<file path="config.mk">
export PLATFORM = asap7
export DESIGN_NAME = axis_pkt_demux
export DESIGN_NICKNAME = d
export VERILOG_FILES = /design/src/rtl/axis_demux_pkg.sv /design/src/rtl/axis_skid.sv /design/src/rtl/axis_pkt_demux.sv
export SDC_FILE = /design/constraint.sdc
export NUM_CORES = 1
export LEC_CHECK = 0
export BUFFER_PORTS_ARGS = -buffer_cell BUFx2_ASAP7_75t_R
export CORE_MARGIN = 1
export CORE_UTILIZATION = 27
export CORNER = BC
export DETAILED_ROUTE_END_ITERATION = 10
export PLACE_DENSITY = 0.52
export RECOVER_POWER = 100
export SLEW_MARGIN = 20
export SYNTH_ARGS = -nofsm -noshare
export SYNTH_HDL_FRONTEND = slang
export SYNTH_SLANG_ARGS = --single-unit
</file>
<file path="constraint.sdc">
# times in ps, capacitances in fF
create_clock -name axis_aclk -period 265 [get_ports axis_aclk]
set_clock_uncertainty 15 [all_clocks]
set_input_delay 39.75 -clock axis_aclk [delete_from_list [all_inputs] [get_ports axis_aclk]]
set_output_delay 39.75 -clock axis_aclk [all_outputs]
set_load 10 [all_outputs]
</file>
<file path="src/rtl/axis_demux_pkg.sv">
// axis_demux_pkg
//   Shared constants for the AXI-Stream packet demultiplexer.
//   - ST_*     : 2-bit FSM state encoding used by axis_pkt_demux.
//   - ROUTE_M* : header route codes that select an output port.
//   Route codes 2 and 3 have no constant. They are either dropped or
//   aliased, depending on the AXIS_DEMUX_DROP_EN build option.
package axis_demux_pkg;

  localparam logic [1:0] ST_IDLE = 2'd0;
  localparam logic [1:0] ST_FWD0 = 2'd1;
  localparam logic [1:0] ST_FWD1 = 2'd2;
  localparam logic [1:0] ST_DROP = 2'd3;

  localparam logic [1:0] ROUTE_M0 = 2'd0;
  localparam logic [1:0] ROUTE_M1 = 2'd1;

endpackage

</file>
<file path="src/rtl/axis_skid.sv">
// axis_skid
//   Two-entry registered stream buffer. The payload is an opaque W-bit word;
//   the demux uses it for {tlast, tdata}. Both s_ready and m_valid come
//   straight from flops:
//     s_ready = not full
//     m_valid = not empty
//   This lets the buffer sit between any two stream stages without a
//   combinational path through it. FIFO order is preserved.
// Ports
//   axis_aclk, axis_aresetn : clock, asynchronous active-low reset
//   s_data/s_valid/s_ready  : upstream side
//   m_data/m_valid/m_ready  : downstream side (m_data is entry 0, the head)
module axis_skid #(
  parameter int W = 33
) (
  input  logic         axis_aclk,
  input  logic         axis_aresetn,
  input  logic [W-1:0] s_data,
  input  logic         s_valid,
  output logic         s_ready,
  output logic [W-1:0] m_data,
  output logic         m_valid,
  input  logic         m_ready
);

  logic [W-1:0] head_q, head_d;
  logic [W-1:0] tail_q, tail_d;
  logic [1:0]   count_q, count_d;
  logic         s_ready_q, s_ready_d;
  logic         m_valid_q, m_valid_d;
  logic         push, pop;

  assign push = s_valid & s_ready_q;
  assign pop  = m_valid_q & m_ready;

  always_comb begin
    head_d  = head_q;
    tail_d  = tail_q;
    count_d = count_q;
    case ({push, pop})
      2'b10: begin
        if (count_q == 2'd0) head_d = s_data;
        else                 tail_d = s_data;
        count_d = count_q + 2'd1;
      end
      2'b01: begin
        // Shift the second entry to the head. When only one entry was
        // present, the head keeps a stale copy, which is harmless because
        // m_valid drops.
        head_d  = tail_q;
        count_d = count_q - 2'd1;
      end
      2'b11: begin
        if (count_q == 2'd1) begin
          head_d = s_data;
        end else begin
          head_d = tail_q;
          tail_d = s_data;
        end
      end
      default: ;
    endcase
    s_ready_d = (count_d != 2'd2);
    m_valid_d = (count_d != 2'd0);
  end

  always_ff @(posedge axis_aclk or negedge axis_aresetn) begin
    if (!axis_aresetn) begin
      head_q    <= '0;
      tail_q    <= '0;
      count_q   <= 2'd0;
      s_ready_q <= 1'b0;
      m_valid_q <= 1'b0;
    end else begin
      head_q    <= head_d;
      tail_q    <= tail_d;
      count_q   <= count_d;
      s_ready_q <= s_ready_d;
      m_valid_q <= m_valid_d;
    end
  end

  assign s_ready = s_ready_q;
  assign m_valid = m_valid_q;
  assign m_data  = head_q;

endmodule

</file>
<file path="src/rtl/axis_pkt_demux.sv">
// axis_pkt_demux
//   Packet-level AXI-Stream demultiplexer. The route field
//   tdata[ROUTE_LSB+1:ROUTE_LSB] of each header beat selects an output port.
//   The whole packet, header included, follows that port until tlast.
//   Each output is decoupled by a two-entry axis_skid. A stalled port
//   therefore only stalls the input, and the other port keeps draining.
// Build option
//   AXIS_DEMUX_DROP_EN : routes 2/3 are discarded up to tlast and counted in
//                        drop_cnt (saturating). Without it only route bit 0
//                        is decoded: routes 2/3 alias to ports 0/1, and the
//                        DROP state and the drop_cnt port do not exist.
// Ports
//   axis_aclk, axis_aresetn       : clock, asynchronous active-low reset
//   s_axis_*                      : merged input stream (tdata/tvalid/tready/tlast)
//   m0_axis_*, m1_axis_*          : route 0 / route 1 outputs
//   drop_cnt                      : dropped packet count (AXIS_DEMUX_DROP_EN only)
//
// state   | meaning
// IDLE    | next beat is a header; route decoded combinationally from it
// FWD0    | packet body locked to output 0
// FWD1    | packet body locked to output 1
// DROP    | packet body discarded (AXIS_DEMUX_DROP_EN only)
module axis_pkt_demux
  import axis_demux_pkg::*;
#(
  parameter int DATA_W    = 32,
  parameter int ROUTE_LSB = 30
`ifdef AXIS_DEMUX_DROP_EN
  ,
  parameter int CNT_W     = 16
`endif
) (
  input  logic              axis_aclk,
  input  logic              axis_aresetn,
  input  logic [DATA_W-1:0] s_axis_tdata,
  input  logic              s_axis_tvalid,
  output logic              s_axis_tready,
  input  logic              s_axis_tlast,
  output logic [DATA_W-1:0] m0_axis_tdata,
  output logic              m0_axis_tvalid,
  input  logic              m0_axis_tready,
  output logic              m0_axis_tlast,
  output logic [DATA_W-1:0] m1_axis_tdata,
  output logic              m1_axis_tvalid,
  input  logic              m1_axis_tready,
  output logic              m1_axis_tlast
`ifdef AXIS_DEMUX_DROP_EN
  ,
  output logic [CNT_W-1:0]  drop_cnt
`endif
);

  logic [1:0] state_q, state_d;
  logic       sel0, sel1;
  logic       s_hs;

  logic              sk0_s_ready, sk1_s_ready;
  logic [DATA_W:0]   sk0_m_data, sk1_m_data;

`ifdef AXIS_DEMUX_DROP_EN
  logic             drop_sel;
  logic [CNT_W-1:0] drop_cnt_q, drop_cnt_d;
`endif

  // Port select. In IDLE the header beat itself picks the port, so back-to-back
  // packets to different ports need no bubble.
  always_comb begin
    sel0 = 1'b0;
    sel1 = 1'b0;
`ifdef AXIS_DEMUX_DROP_EN
    drop_sel = 1'b0;
`endif
    case (state_q)
      ST_IDLE: begin
`ifdef AXIS_DEMUX_DROP_EN
        if (s_axis_tdata[ROUTE_LSB+1:ROUTE_LSB] == ROUTE_M0)      sel0 = 1'b1;
        else if (s_axis_tdata[ROUTE_LSB+1:ROUTE_LSB] == ROUTE_M1) sel1 = 1'b1;
        else                                                      drop_sel = 1'b1;
`else
        sel0 = (s_axis_tdata[ROUTE_LSB] == ROUTE_M0[0]);
        sel1 = (s_axis_tdata[ROUTE_LSB] == ROUTE_M1[0]);
`endif
      end
      ST_FWD0: sel0 = 1'b1;
      ST_FWD1: sel1 = 1'b1;
`ifdef AXIS_DEMUX_DROP_EN
      ST_DROP: drop_sel = 1'b1;
`endif
      default: ;
    endcase
  end

`ifdef AXIS_DEMUX_DROP_EN
  assign s_axis_tready = (sel0 & sk0_s_ready) | (sel1 & sk1_s_ready) | drop_sel;
`else
  assign s_axis_tready = (sel0 & sk0_s_ready) | (sel1 & sk1_s_ready);
`endif

  assign s_hs = s_axis_tvalid & s_axis_tready;

  always_comb begin
    state_d = state_q;
    if (s_hs) begin
      case (state_q)
        ST_IDLE: begin
          if (!s_axis_tlast) begin
            if (sel0)      state_d = ST_FWD0;
            else if (sel1) state_d = ST_FWD1;
            else           state_d = ST_DROP;
          end
        end
        ST_FWD0, ST_FWD1, ST_DROP: begin
          if (s_axis_tlast) state_d = ST_IDLE;
        end
        default: state_d = ST_IDLE;
      endcase
    end
`ifndef AXIS_DEMUX_DROP_EN
    // DROP is unreachable in this build; recover to IDLE if it ever shows up.
    if (state_q == ST_DROP) state_d = ST_IDLE;
`endif
  end

`ifdef AXIS_DEMUX_DROP_EN
  // Count once per dropped packet, on its header beat, saturating at all-ones.
  always_comb begin
    drop_cnt_d = drop_cnt_q;
    if (s_hs && (state_q == ST_IDLE) && drop_sel && (drop_cnt_q != {CNT_W{1'b1}}))
      drop_cnt_d = drop_cnt_q + {{(CNT_W-1){1'b0}}, 1'b1};
  end

  always_ff @(posedge axis_aclk or negedge axis_aresetn) begin
    if (!axis_aresetn) drop_cnt_q <= '0;
    else               drop_cnt_q <= drop_cnt_d;
  end

  assign drop_cnt = drop_cnt_q;
`endif

  always_ff @(posedge axis_aclk or negedge axis_aresetn) begin
    if (!axis_aresetn) state_q <= ST_IDLE;
    else               state_q <= state_d;
  end

  axis_skid #(.W(DATA_W + 1)) u_skid0 (
    .axis_aclk    (axis_aclk),
    .axis_aresetn (axis_aresetn),
    .s_data       ({s_axis_tlast, s_axis_tdata}),
    .s_valid      (s_axis_tvalid & sel0),
    .s_ready      (sk0_s_ready),
    .m_data       (sk0_m_data),
    .m_valid      (m0_axis_tvalid),
    .m_ready      (m0_axis_tready)
  );

  axis_skid #(.W(DATA_W + 1)) u_skid1 (
    .axis_aclk    (axis_aclk),
    .axis_aresetn (axis_aresetn),
    .s_data       ({s_axis_tlast, s_axis_tdata}),
    .s_valid      (s_axis_tvalid & sel1),
    .s_ready      (sk1_s_ready),
    .m_data       (sk1_m_data),
    .m_valid      (m1_axis_tvalid),
    .m_ready      (m1_axis_tready)
  );

  assign m0_axis_tlast = sk0_m_data[DATA_W];
  assign m0_axis_tdata = sk0_m_data[DATA_W-1:0];
  assign m1_axis_tlast = sk1_m_data[DATA_W];
  assign m1_axis_tdata = sk1_m_data[DATA_W-1:0];

endmodule

</file>
# Word level (Yosys, flattened, before mapping)
# Index checks and enable logic that the tools add are counted.
op_classes:
  add_sub_neg: 4
  eq_ne: 21
  n_mux: 23
  n_bitwise: 11
  n_reduce_logical: 16
op_table:
  columns: ["cell", "count"]
  rows:
  - ["$mux W33", 8]
  - ["$pmux W33 S3", 2]
  - ["$pmux W33 S2", 2]
  - ["$eq A2 B2 Y1 const B", 6]
  - ["$ne A2 B2 Y1 const B", 6]
  - ["$pmux W2 S2", 3]
  - ["$eq A2 B1 Y1 const B", 5]
  - ["$mux W2", 5]
  - ["$reduce_bool A2 Y1", 5]
  - ["$and A1 B1 Y1", 9]
  - ["$reduce_and A3 Y1", 3]
  - ["$logic_not A2 Y1", 3]
  - ["$ne A3 B3 Y1 const B", 2]
  - ["$reduce_bool A3 Y1", 2]
  - ["$add A2 B1 Y2 const B", 2]
  - ["$ne A2 B1 Y1 const B", 2]
  - ["$pmux W1 S2", 2]
  - ["$reduce_and A2 Y1", 2]
  - ["$sub A2 B1 Y2 const B", 2]
  - ["$reduce_or A3 Y1", 1]
  - ["$mux W1", 1]
  - ["$not A1 Y1", 1]
  - ["$or A1 B1 Y1", 1]
word_totals:
  regBits: 142
  out_inout_bits: 69
  word_cells: 86

# Logic depth before layout (Yosys ltp)
# Gate-level depths: netlist (run 1).
logic_depth:
  word_depth: 8
  ltp_mapped: 8
  mapped_depth_nobuf: 5

# Hierarchy
# From an unflattened synthesis (run 1), not the netlist that was laid out.
hier_totals:
  hier_cells: 590
  hier_area_um2: 95.353
by_module_without_submodules:
  columns: ["mod", "instances", "cells_per_inst", "area_per_inst_um2", "seq_area_each_um2"]
  rows:
  - ["axis_skid", 2, 286, 46.496, 26.536]
  - ["axis_pkt_demux", 1, 18, 2.362, 0.758]

# Worst setup path before layout (run 1)
# Ideal clock, no wire load.
synth_timing:
  path_kind: "register to register"
  startpoint: "reg u_skid0.m_valid_q, in the netlist u_skid0.m_valid"
  endpoint: "reg u_skid0.head_q[26], in the netlist u_skid0.m_data[26]"
  arrival_time_ps: 197.5
  t_required_ps: 235.2
  slack_ps: 37.7
  stages_incl_launch_ff: 7
  synth_period_minus_slack_ps: 227.3
  path_cell_list: "DFFASRHQNx1 > INVx1 > AND2x2 > XNOR2x2 > AND3x1 > BUFx3 > AO222x2"
synth_between:
  elab_chain_len: 4
  word_cells_on_any_way: 8
  classes_between: "eq/ne: 4; mux: 1; bitwise: 1; reduce/logical: 2"
synth_lines:
  columns: ["item", "line", "rtl"]
  rows:
  - ["start, declared", "axis_skid.sv:30", "logic m_valid_q, m_valid_d;"]
  - ["start signal, assigned", "axis_skid.sv:79", "m_valid_q <= m_valid_d;"]
  - ["$and A1 B1 Y1 *", "axis_skid.sv:34", "assign pop = m_valid_q & m_ready;"]
  - ["$eq A2 B2 Y1 / $eq A2 B1 Y1 (equally long branches)", "axis_skid.sv:40", "case ({push, pop})"]
  - ["$ne A2 B1 Y1 (no source line) / $reduce_bool A3 Y1 (equally long branches)", null, null]
  - ["$reduce_and A2 Y1 (no source line)", null, null]
  - ["end signal, assigned", "axis_skid.sv:69", "head_q <= '0;"]
  - ["end signal, assigned", "axis_skid.sv:75", "head_q <= head_d;"]
  - ["end, declared", "axis_skid.sv:26", "logic [W-1:0] head_q, head_d;"]
# Mark *: on every way between the ends. The rest lies on a longest branch, timed or not.
# A chain may end at the register's enable or synchronous reset.

# Final worst setup path (run 1)
layout_timing:
  startpoint: "reg state_q[1]"
  endpoint: "out s_axis_tready"
layout_between:
  elab_chain_len: 4
  word_cells_on_any_way: 8
  classes_between: "eq/ne: 2; mux: 2; bitwise: 3; reduce/logical: 1"
layout_lines:
  columns: ["item", "line", "rtl"]
  rows:
  - ["start, declared", "axis_pkt_demux.sv:53", "logic [1:0] state_q, state_d;"]
  - ["start signal, assigned", "axis_pkt_demux.sv:142", "else state_q <= state_d;"]
  - ["$eq A2 B1 Y1 (tied with other cells)", "axis_pkt_demux.sv:73", "case (state_q)"]
  - ["$pmux W1 S2", "axis_pkt_demux.sv:73", null]
  - ["$and A1 B1 Y1", "axis_pkt_demux.sv:96", "assign s_axis_tready = (sel0 & sk0_s_ready) | (sel1 & sk1_s_ready);"]
  - ["$or A1 B1 Y1 *", "axis_pkt_demux.sv:96", null]
  - ["end, declared", "axis_pkt_demux.sv:37", "output logic s_axis_tready,"]
# Marked as above.

==> out/summary.json, run 1 <==
{
  "outcome": "finished clean",
  "m2_length_um": 921,
  "clock_power_share_pct": 17.1,
  "numClockSinks": 142,
  "grt_start_max_net_pins": 45,
  "seqPwrFrac_pct": 33.1,
  "synth_area_leaders": "DFFASRHQNx1_ASAP7_75t_R, AO222x2_ASAP7_75t_R, INVx1_ASAP7_75t_R",
  "via_count": 6768,
  "global_route_wire_length_before_repair_um": 3259,
  "routability_congestion_estimate": 0.5500,
  "placeableCoreArea_sq_um": 342.0,
  "route.detailed.wl_per_inst_um": 1.988,
  "fmaxAchievable_mhz": 3997,
  "final_hold_viol_count": 0,
  "global_route.usage.total_pct": 6.102,
  "drive_gt1_share_pct": 40.67,
  "regToRegSetupSlack_ps": 15,
  "detailroute.wirelength.m4_um": 198,
  "yosysWarnings": 1,
  "grt-ovfl-total": 0,
  "period_minus_slack_ps": 250.2,
  "detail_route.first_pass.iterations": 4,
  "worst_slew_margin_rel_pct": 45.85,
  "top_reg_cell_synth": "DFFASRHQNx1_ASAP7_75t_R",
  "finalCritPeriodShare_pct": 94.40,
  "critical_path_class": "reg -> out",
  "dr_wl_m3_um": 937,
  "worst_ep_arrival_time_ps": 195,
  "maximum_buffer_depth_of_the_clock_tree": 2,
  "floorplan.initialDensity_pct": 27.63,
  "power_switching_mw": 2.001,
  "postRouteAntennaNets": 0,
  "hold-path-cell-count": 4,
  "total_power_mw": 4.882,
  "port_buffers": 106,
  "peakVddDrop_mv": 6.964,
  "combinationalPowerShare_pct": 49.8,
  "crit_end_element": "output port",
  "fp-row-count": 68,
  "async_reset_ff_share_pct": 100.0,
  "die_area_sq_um": 428.9,
  "pin_count": 107,
  "synth_area_sq_um": 94.51,
  "ys_ff_latch": 142,
  "worstPathMaxFanout": 4,
  "min_path_type": "in -> reg",
  "drt_drc_violations_left": 0,
  "worstSetupStartpointType": "register",
  "synthDistinctLibCells": 33,
  "yosysSeqAreaShare_pct": 56.96,
  "critical_path.reg2reg.startpoint": "state_q[1]",
  "power_switching_share_pct": 40.99,
  "avgSynthCellArea_sq_um": 0.1607,
  "finish.utilization_pct": 35.72,
  "route.detailed.vias_per_inst": 6.337,
  "total_routed_wirelength_um": 2123,
  "first_global_vias": 5931,
  "yosys-top-cells-count": "DFFASRHQNx1_ASAP7_75t_R, INVx1_ASAP7_75t_R, AO222x2_ASAP7_75t_R",
  "yosys.area.top_type": "DFFASRHQNx1_ASAP7_75t_R",
  "worst_hold_startpoint": "s_axis_tdata[7]",
  "clockRootBuffer": "BUFx4_ASAP7_75t_R",
  "cts-buffers-inserted": 17,
  "power_density_nw_per_um2": 39970,
  "final_cell_area_sq_um": 122.2,
  "timing.critical_path.required_ps": 210,
  "grt_setup_unrepaired": "no",
  "post_synth_inst_count": 588,
  "p_leak_nw": 53.47,
  "insertedDiodeCount": 0,
  "maxCapViolCount": 0,
  "die_width_um": 20.71,
  "num-nets-final": 958,
  "setup_viol": 0,
  "intPower_mw": 2.881,
  "r2r.worst_path.cells": 6,
  "timing.final.max_slew_violations": 0,
  "die_h_um": 20.71,
  "worst_slew_pin_slew_ps": 173.3,
  "post_dp_cell_area_sq_um": 111.1,
  "worst_skew_late_latency_ps": 63,
  "layout_setup_ws_ps": 14.84,
  "syn_to_final_growth_pct": 29.27,
  "clock_tree_from_tritoncts": "done",
  "r2r-end": "u_skid0.tail_q[15]",
  "totalNegativeSetupSlack_ps": 0,
  "post-synth-top-area-fraction_pct": 56.96,
  "cts_max_level": 4,
  "cts.clk_slew.worst_paths_ps": 13,
  "fillers": 1717,
  "post-place-ws_ps": 31.09,
  "detailed_place_hpwl_um": 1406,
  "post_cts.resized_instances": 0,
  "hold_path_end": "u_skid1.tail_q[7]",
  "drtIter0Drc": 164
}
[layout make-up]
cell class                 instances  area, sq um  area share (%)
clock buffer                      24        4.666           3.819
tap                              136        3.966           3.246
sequential                       142        53.83           44.06
inverter                         145        6.386           5.227
clock inverter                     7       0.5978          0.4893
timing repair buffer             211        16.04           13.13
tie                              142        6.211           5.084
multi-input combinational        261        30.47           24.94
[flip-flops by register name, indices dropped and copies added, names as in the netlist]
signal / count
u_skid1.tail_q: 33
u_skid0.s_ready: 1
u_skid0.m_valid: 1
u_skid1.count_q: 2
state_q: 2
u_skid0.tail_q: 33
u_skid1.s_ready: 1
u_skid0.m_data: 33
u_skid1.m_data: 33
u_skid0.count_q: 2
u_skid1.m_valid: 1
[critical path: stages, from the launching register on]
cell                     delay [ps]
DFFASRHQNx1_ASAP7_75t_R          48
BUFx2_ASAP7_75t_R                20
AND3x1_ASAP7_75t_R               18
OR2x2_ASAP7_75t_R                19
BUFx2_ASAP7_75t_R                28
[repair_timing]
| item | in CTS | in global routing |
|---|---|---|
| gates cloned | 0 | 0 |
| endpoints found under the setup margin | 1 | 1 |
| hold buffers | 71 | 10 |
| pin swaps | 0 | 1 |
| endpoints found under the hold margin | 154 | 10 |
| setup buffers | 1 | 2 |
[worst max path at each step]
| stage | slack (ps) | cells past startpoint | from | to |
|---|---|---|---|---|
| 3_3_place_gp | 33 | 6 | u_skid1.count_q[0] | u_skid1.tail_q[22] |
| 6_report | 15 | 4 | state_q[1] | s_axis_tready |
| 3_5_place_dp | 31 | 6 | u_skid1.count_q[0] | u_skid1.tail_q[21] |
| 2_1_floorplan | 38 | 6 | u_skid0.m_valid | u_skid0.m_data[26] |
| 5_1_grt | 5 | 4 | state_q[1] | s_axis_tready |
| 4_1_cts | 0.3 | 4 | state_q[1] | s_axis_tready |
[through the flow]
step,instances,hold WS [ps]
4_1_cts,1056,0.2292
3_5_place_dp,953,32.28
2_1_floorplan,729,7.846
5_1_grt,1068,0.0007494
6_report,1068,3.982
3_3_place_gp,953,32.10
[layout by cell type (no fill, tap or decap), types with 2 or more instances in the layout]
cell | synthesis | final
BUFx8_ASAP7_75t_R | 0 | 3
AND2x2_ASAP7_75t_R | 4 | 4
BUFx3_ASAP7_75t_R | 27 | 5
NAND2x1_ASAP7_75t_R | 41 | 41
AND3x1_ASAP7_75t_R | 6 | 6
XNOR2x2_ASAP7_75t_R | 7 | 7
AOI21x1_ASAP7_75t_R | 3 | 3
INVx3_ASAP7_75t_R | 1 | 4
BUFx10_ASAP7_75t_R | 0 | 16
TIEHIx1_ASAP7_75t_R | 1 | 142
AO222x2_ASAP7_75t_R | 66 | 66
INVx1_ASAP7_75t_R | 142 | 143
INVx5_ASAP7_75t_R | 0 | 2
DFFASRHQNx1_ASAP7_75t_R | 142 | 142
BUFx12_ASAP7_75t_R | 0 | 3
BUFx6f_ASAP7_75t_R | 4 | 8
OR3x1_ASAP7_75t_R | 3 | 3
AO21x1_ASAP7_75t_R | 28 | 28
OA211x2_ASAP7_75t_R | 4 | 4
OA21x2_ASAP7_75t_R | 39 | 39
BUFx2_ASAP7_75t_R | 6 | 199
INVx4_ASAP7_75t_R | 0 | 2
NOR2x1_ASAP7_75t_R | 36 | 36
AO21x2_ASAP7_75t_R | 10 | 10
AND4x1_ASAP7_75t_R | 4 | 5
[cells by family after synthesis]
kind of cell / Yosys count / share of synthesized area, %
compound gates: 151 / 21.09
xor+xnor: 7 / 1.188
buf+inv: 184 / 10.75
other cells: 1 / 0.04628
simple gates: 103 / 9.966
flops: 142 / 56.96
[per-layer routing]
metal | up-vias | part of all wire [%] | global-route usage [%]
M7 | - | 0 | 0
M6 | 0 | 0 | 0
M2 | 3871 | 43 | 15.04
M5 | 0 | 3.1 | 1.885
M4 | 71 | 9.3 | 2.497
M1 | 2492 | - | -
M3 | 334 | 44 | 10.81
[power by group through the flow]
stage,clock [mW],combinational [mW],sequential [mW]
after detailed placement,0,2.41,1.64
final,0.833,2.43,1.62
after global placement,0,2.40,1.64
after global routing,0.875,2.53,1.64
after floorplan,0,2.07,1.60
after CTS,0.849,2.45,1.62
Power figures use the tool's default switching activity.
==> run 2, diff against run 1 <==
Settings changed: CTS_BUF_LIST set to BUFx4_ASAP7_75t_R BUFx8_ASAP7_75t_R, PLACE_DENSITY 0.52 to not set, SYNTH_HIERARCHICAL set to 1, SYNTH_MINIMUM_KEEP_SIZE set to 0.
==> out/summary.json, run 2 <==
{
  "outcome": "finished clean",
  "drive_gt1_share_pct": 31.14,
  "post_layout_nonfiller_instances": 1066,
  "maximum_buffer_depth_of_the_clock_tree": 2,
  "detailed_place_hpwl_um": 1443,
  "port_buffers": 106,
  "yosys-top-cells-count": "DFFASRHQNx1_ASAP7_75t_R, AO21x1_ASAP7_75t_R, INVx1_ASAP7_75t_R",
  "synth_area_leaders": "DFFASRHQNx1_ASAP7_75t_R, AO21x1_ASAP7_75t_R, OAI22x1_ASAP7_75t_R",
  "grt_setup_unrepaired": "no",
  "period_minus_slack_ps": 256.2,
  "layout.cells.most_common_list": "BUFx2_ASAP7_75t_R, DFFASRHQNx1_ASAP7_75t_R, TIEHIx1_ASAP7_75t_R, AO21x1_ASAP7_75t_R, INVx1_ASAP7_75t_R",
  "total_power_mw": 4.764,
  "total_routed_wirelength_um": 2154,
  "async_reset_ff_share_pct": 100.0,
  "num-nets-final": 953,
  "post_synth_inst_count": 590,
  "worst_ep_arrival_time_ps": 285,
  "avgSynthCellArea_sq_um": 0.1616,
  "postRouteAntennaNets": 0,
  "cts-buffers-inserted": 17,
  "final_hold_viol_count": 0,
  "worstSetupStartpointType": "register",
  "critical_path_class": "reg -> reg",
  "first_global_vias": 6301,
  "synthDistinctLibCells": 22,
  "worstPathMaxFanout": 21,
  "setup_viol": 0,
  "pin_count": 107,
  "die_width_um": 20.79,
  "timing.critical_path.required_ps": 294,
  "yosysWarnings": 34,
  "ys_ff_latch": 142,
  "top_reg_cell_synth": "DFFASRHQNx1_ASAP7_75t_R",
  "placed_cells": 961,
  "worst_skew_late_latency_ps": 59,
  "grt_start_max_net_pins": 37,
  "power_density_nw_per_um2": 38880,
  "fp-row-count": 69,
  "cp_cell_sequence": "BUFx2 -> OA211x2 -> AND2x2 -> OA211x2 -> BUFx6f -> NOR2x1 -> AO21x2",
  "drt_drc_violations_left": 0,
  "maxCapViolCount": 0,
  "p_leak_nw": 51.12,
  "most_numerous_cell_in_the_yosys_netlist": "DFFASRHQNx1_ASAP7_75t_R",
  "via_count": 6765,
  "insertedDiodeCount": 0,
  "timing.final.max_slew_violations": 0,
  "fmaxAchievable_mhz": 3904,
  "syn_to_final_growth_pct": 28.50,
  "clockRootBuffer": "BUFx4_ASAP7_75t_R",
  "post-synth-top-area-fraction_pct": 56.45,
  "floorplan.initialDensity_pct": 27.31,
  "grt-ovfl-total": 0,
  "placeableCoreArea_sq_um": 349.1,
  "crit_end_element": "register",
  "critical_path.slowest_cell": "DFFASRHQNx1_ASAP7_75t_R",
  "global_route_wire_length_before_repair_um": 3404,
  "worst_slew_margin_rel_pct": 62.82,
  "drtIter0Drc": 171,
  "worst_slew_pin_slew_ps": 119.0,
  "min_path_type": "in -> reg",
  "clock_tree_from_tritoncts": "done",
  "totalNegativeSetupSlack_ps": 0,
  "crit_family": "compound AO/OA/AOI/OAI gates",
  "finish.utilization_pct": 35.10,
  "slowest_delay_ps": 51,
  "cts.clk_slew.worst_paths_ps": 15,
  "critical_path.n_buffers_inverters": 2,
  "routability_congestion_estimate": 0.5460,
  "peakVddDrop_mv": 6.482,
  "layout.cells.most_common": "BUFx2_ASAP7_75t_R",
  "die_h_um": 20.79,
  "route.detailed.vias_per_inst": 6.346,
  "global_route.usage.total_pct": 6.229,
  "cts_max_level": 4,
  "numClockSinks": 142,
  "yosys.area.top_type": "DFFASRHQNx1_ASAP7_75t_R",
  "finalCritPeriodShare_pct": 96.66,
  "route.detailed.wl_per_inst_um": 2.021,
  "yosysSeqAreaShare_pct": 56.45,
  "synth_area_sq_um": 95.35,
  "detail_route.first_pass.iterations": 3,
  "worst_path_most_repeated_cell": "OA211x2_ASAP7_75t_R",
  "die_area_sq_um": 432.3,
  "hold_slack_ps": 5.029
}
[run 2: cell types whose count changed after synthesis, moves of 10 or more]
cell                 before  now
AO21x1_ASAP7_75t_R       28  118
AO222x2_ASAP7_75t_R      66    0
OAI22x1_ASAP7_75t_R       0   66
INVx1_ASAP7_75t_R       142   79
OA21x2_ASAP7_75t_R       39    2
NOR2x1_ASAP7_75t_R       36   65
NAND2x1_ASAP7_75t_R      41   14
BUFx3_ASAP7_75t_R        27   14
AO21x2_ASAP7_75t_R       10   20
[run 2: routing by layer]
layer | routed length (um) | track usage, % | share of wire [%] | up-vias
M2 | 886 | 14.66 | 41 | 3857
M3 | 1039 | 11.95 | 48 | 355
M5 | 74 | 2.182 | 3.4 | 0
M6 | 0 | 0 | 0 | 0
M7 | 0 | 0 | 0 | -
M1 | - | - | - | 2476
M4 | 153 | 1.813 | 7.1 | 77
[run 2: repair_timing]
action,CTS,global route
resized for setup,0,1
hold buffers,70,0
setup buffers,1,2
endpoints found under the setup margin,1,1
endpoints found under the hold margin,165,0
pin swaps,0,1
[run 2: final timing paths]
check | startpoint | end | slack, ps | depth (start not counted)
max reg2reg | state_q[0] | u_skid1/tail_q[14] | 9 | 7
min in group asynchronous | axis_aresetn | u_skid0/tail_q[20] | 11 | 4
min | s_axis_tdata[2] | u_skid1/m_data[2] | 5 | 4
max | state_q[0] | u_skid1/tail_q[14] | 9 | 7
max in group asynchronous | axis_aresetn | u_skid0/m_data[17] | 172 | 4
min reg2reg | u_skid0/tail_q[32] | u_skid0/m_data[32] | 34 | 2
[run 2: layout make-up]
cell class	count	area [sq um]
clock buffer	17	2.901
multi-input combinational	323	33.49
sequential	142	53.83
fill	1626	226.6
tie	142	6.211
inverter	86	3.835
clock inverter	15	2.552
timing repair buffer	203	15.69
tap	138	4.024
[run 2: kinds of logic (layout without fill, tap and decap cells)]
group	count (synthesis)	after routing	synth area share [%]
AOI/OAI and AO/OA	218	218	24.98
DFF	142	142	56.45
buffers and inverters	122	321	8.303
and+or+nand+nor	99	99	9.113
xor gates and xnor gates	6	6	1.009
other	3	142	0.1376
[run 2: stage by stage]
stage,area (sq um),setup slack (ps)
after floorplan,101.4,47.37
after CTS,122.9,1.845
after global placement,112.3,28.46
final,122.5,8.842
after detailed placement,112.3,25.44
after global routing,122.5,2.856
[run 2: report_power, final]
part	internal (mW)	switching [mW]
registers	1.36	0.358
logic	0.944	1.41
clock network	0.326	0.372
total	2.63	2.14
[run 2: worst min-delay path: stages]
cell                delay (ps)
BUFx2_ASAP7_75t_R           10
BUFx2_ASAP7_75t_R           12
BUFx2_ASAP7_75t_R           15
AO21x1_ASAP7_75t_R          16
==> run 3, diff against run 2 <==
--- a/constraint.sdc
+++ b/constraint.sdc
@@ -5,2 +5,2 @@
 set_output_delay 39.75 -clock axis_aclk [all_outputs]
-set_load 10 [all_outputs]
+set_load 5 [all_outputs]
==> out/summary.json, run 3 (synthesis results as in run 2) <==
{
  "fp-row-count": 69,
  "finish.utilization_pct": 35.00,
  "first_global_vias": 6293,
  "layout.cells.most_common_list": "BUFx2_ASAP7_75t_R, DFFASRHQNx1_ASAP7_75t_R, TIEHIx1_ASAP7_75t_R, AO21x1_ASAP7_75t_R, INVx1_ASAP7_75t_R",
  "cts_max_level": 4,
  "finalCritPeriodShare_pct": 95.91,
  "route.detailed.wl_per_inst_um": 2.025,
  "postRouteAntennaNets": 0,
  "layout.cells.most_common": "BUFx2_ASAP7_75t_R",
  "timing.final.max_slew_violations": 0,
  "drt_drc_violations_left": 0,
  "global_route_wire_length_before_repair_um": 3401,
  "maxCapViolCount": 0,
  "hold_slack_ps": 4.901,
  "critical_path.slowest_cell": "DFFASRHQNx1_ASAP7_75t_R",
  "cts_setup_buffers": 0,
  "cts-buffers-inserted": 17,
  "numClockSinks": 142,
  "num-nets-final": 950,
  "pin_count": 107,
  "totalNegativeSetupSlack_ps": 0,
  "worst_slew_pin_slew_ps": 119.6,
  "critical_path_class": "reg -> reg",
  "worst_hold_startpoint": "s_axis_tdata[2]",
  "grt-ovfl-total": 0,
  "worst_skew_late_latency_ps": 60,
  "peakVddDrop_mv": 6.305,
  "grt_start_max_net_pins": 37,
  "p_leak_nw": 50.71,
  "grt_setup_unrepaired": "no",
  "total_routed_wirelength_um": 2153,
  "outcome": "finished clean",
  "setup_viol": 0,
  "fmaxAchievable_mhz": 3935,
  "route.detailed.vias_per_inst": 6.355,
  "via_count": 6755,
  "detailed_place_hpwl_um": 1443,
  "port_buffers": 106,
  "global_route.usage.total_pct": 6.226,
  "syn_to_final_growth_pct": 28.12,
  "crit_end_element": "register",
  "die_h_um": 20.79,
  "cts.clk_slew.worst_paths_ps": 15,
  "clockRootBuffer": "BUFx4_ASAP7_75t_R",
  "worstSetupStartpointType": "register",
  "worst_path_most_repeated_cell": "OA211x2_ASAP7_75t_R",
  "maximum_buffer_depth_of_the_clock_tree": 2,
  "crit_start": "state_q[0]",
  "die_width_um": 20.79,
  "die_area_sq_um": 432.3,
  "period_minus_slack_ps": 254.2,
  "final_hold_viol_count": 0,
  "slowest_delay_ps": 53,
  "drive_gt1_share_pct": 30.92,
  "detail_route.first_pass.iterations": 3,
  "insertedDiodeCount": 0,
  "worst_slew_margin_rel_pct": 62.63,
  "placeableCoreArea_sq_um": 349.1,
  "routability_congestion_estimate": 0.5460,
  "crit_family": "compound AO/OA/AOI/OAI gates",
  "clock_tree_from_tritoncts": "done",
  "post_cts.resized_instances": 0,
  "min_path_type": "in -> reg",
  "fillers": 1623,
  "critical_path.n_buffers_inverters": 1,
  "worst_ep_arrival_time_ps": 283,
  "total_power_mw": 4.411,
  "power_density_nw_per_um2": 36100,
  "drtIter0Drc": 179,
  "timing.critical_path.required_ps": 294,
  "cp_cell_sequence": "OA211x2 -> AND2x2 -> OA211x2 -> BUFx3 -> NOR2x1 -> AO21x2",
  "critical_path.reg2reg.startpoint": "state_q[0]",
  "floorplan.initialDensity_pct": 27.31,
  "worstPathMaxFanout": 21
}
run 3: cell count changes in the layout (fill, tap and decap cells not counted):
cell / change
BUFx2_ASAP7_75t_R: -1
BUFx6f_ASAP7_75t_R: -2
run 3: worst reg2reg max path, delay by kind of cell (launching register included):
family	cells	stage delay (ps)
AO/OA/AOI/OAI	3	96
flip-flops	1	53
AND/OR/NAND/NOR	2	42
buffers and inverters	1	33
run 3: power by group:
group	switching, mW	internal, mW
combinational	1.07	0.929
clock	0.372	0.326
sequential	0.358	1.36
run 3: path summary, 6_finish.rpt:
path | endpoint | slack (ps) | cells after the start
setup / recovery | u_skid1/tail_q[14] | 11 | 6
hold / removal | u_skid1/tail_q[2] | 5 | 4
setup reg to reg | u_skid1/tail_q[14] | 11 | 6
hold reg to reg | u_skid0/m_data[19] | 34 | 2
max in group asynchronous | u_skid0/m_data[13] | 172 | 4
min in group asynchronous | u_skid0/tail_q[20] | 11 | 4
run 3: area by class of cell:
cell class,count,area (sq um),area share (%)
flip-flops and latches,142,53.83,44.06
tie cells,142,6.211,5.084
multi-input cells,323,33.49,27.41
clock buffers,17,2.901,2.375
well taps,138,4.024,3.294
repair buffers,200,15.32,12.54
clock inverters,15,2.552,2.089
inverters,86,3.835,3.139
run 3: routing by layer:
| metal | up-vias | wire length, um | track usage [%] | part of all wire (%) |
|---|---|---|---|---|
| M7 | - | 0 | 0 | 0 |
| M6 | 0 | 0 | 0 | 0 |
| M5 | 0 | 74 | 2.182 | 3.4 |
| M4 | 77 | 154 | 1.813 | 7.2 |
| M3 | 360 | 1035 | 11.93 | 48 |
| M2 | 3848 | 889 | 14.66 | 41 |
| M1 | 2470 | - | - | - |
run 3: timing repair:
item                                    CTS  global route
hold endpoints to repair                165             0
hold buffers                             70             0
endpoints found under the setup margin    0             1
run 3: stage by stage:
| step | instances | setup WS, ps | instance area (sq um) |
|---|---|---|---|
| CTS | 1063 | 5.002 | 122.8 |
| global route | 1063 | 0.8805 | 122.2 |
| floorplan | 729 | 47.37 | 101.4 |
| global placement | 961 | 28.46 | 112.3 |
| detailed placement | 961 | 25.44 | 112.3 |
| finish | 1063 | 10.85 | 122.2 |
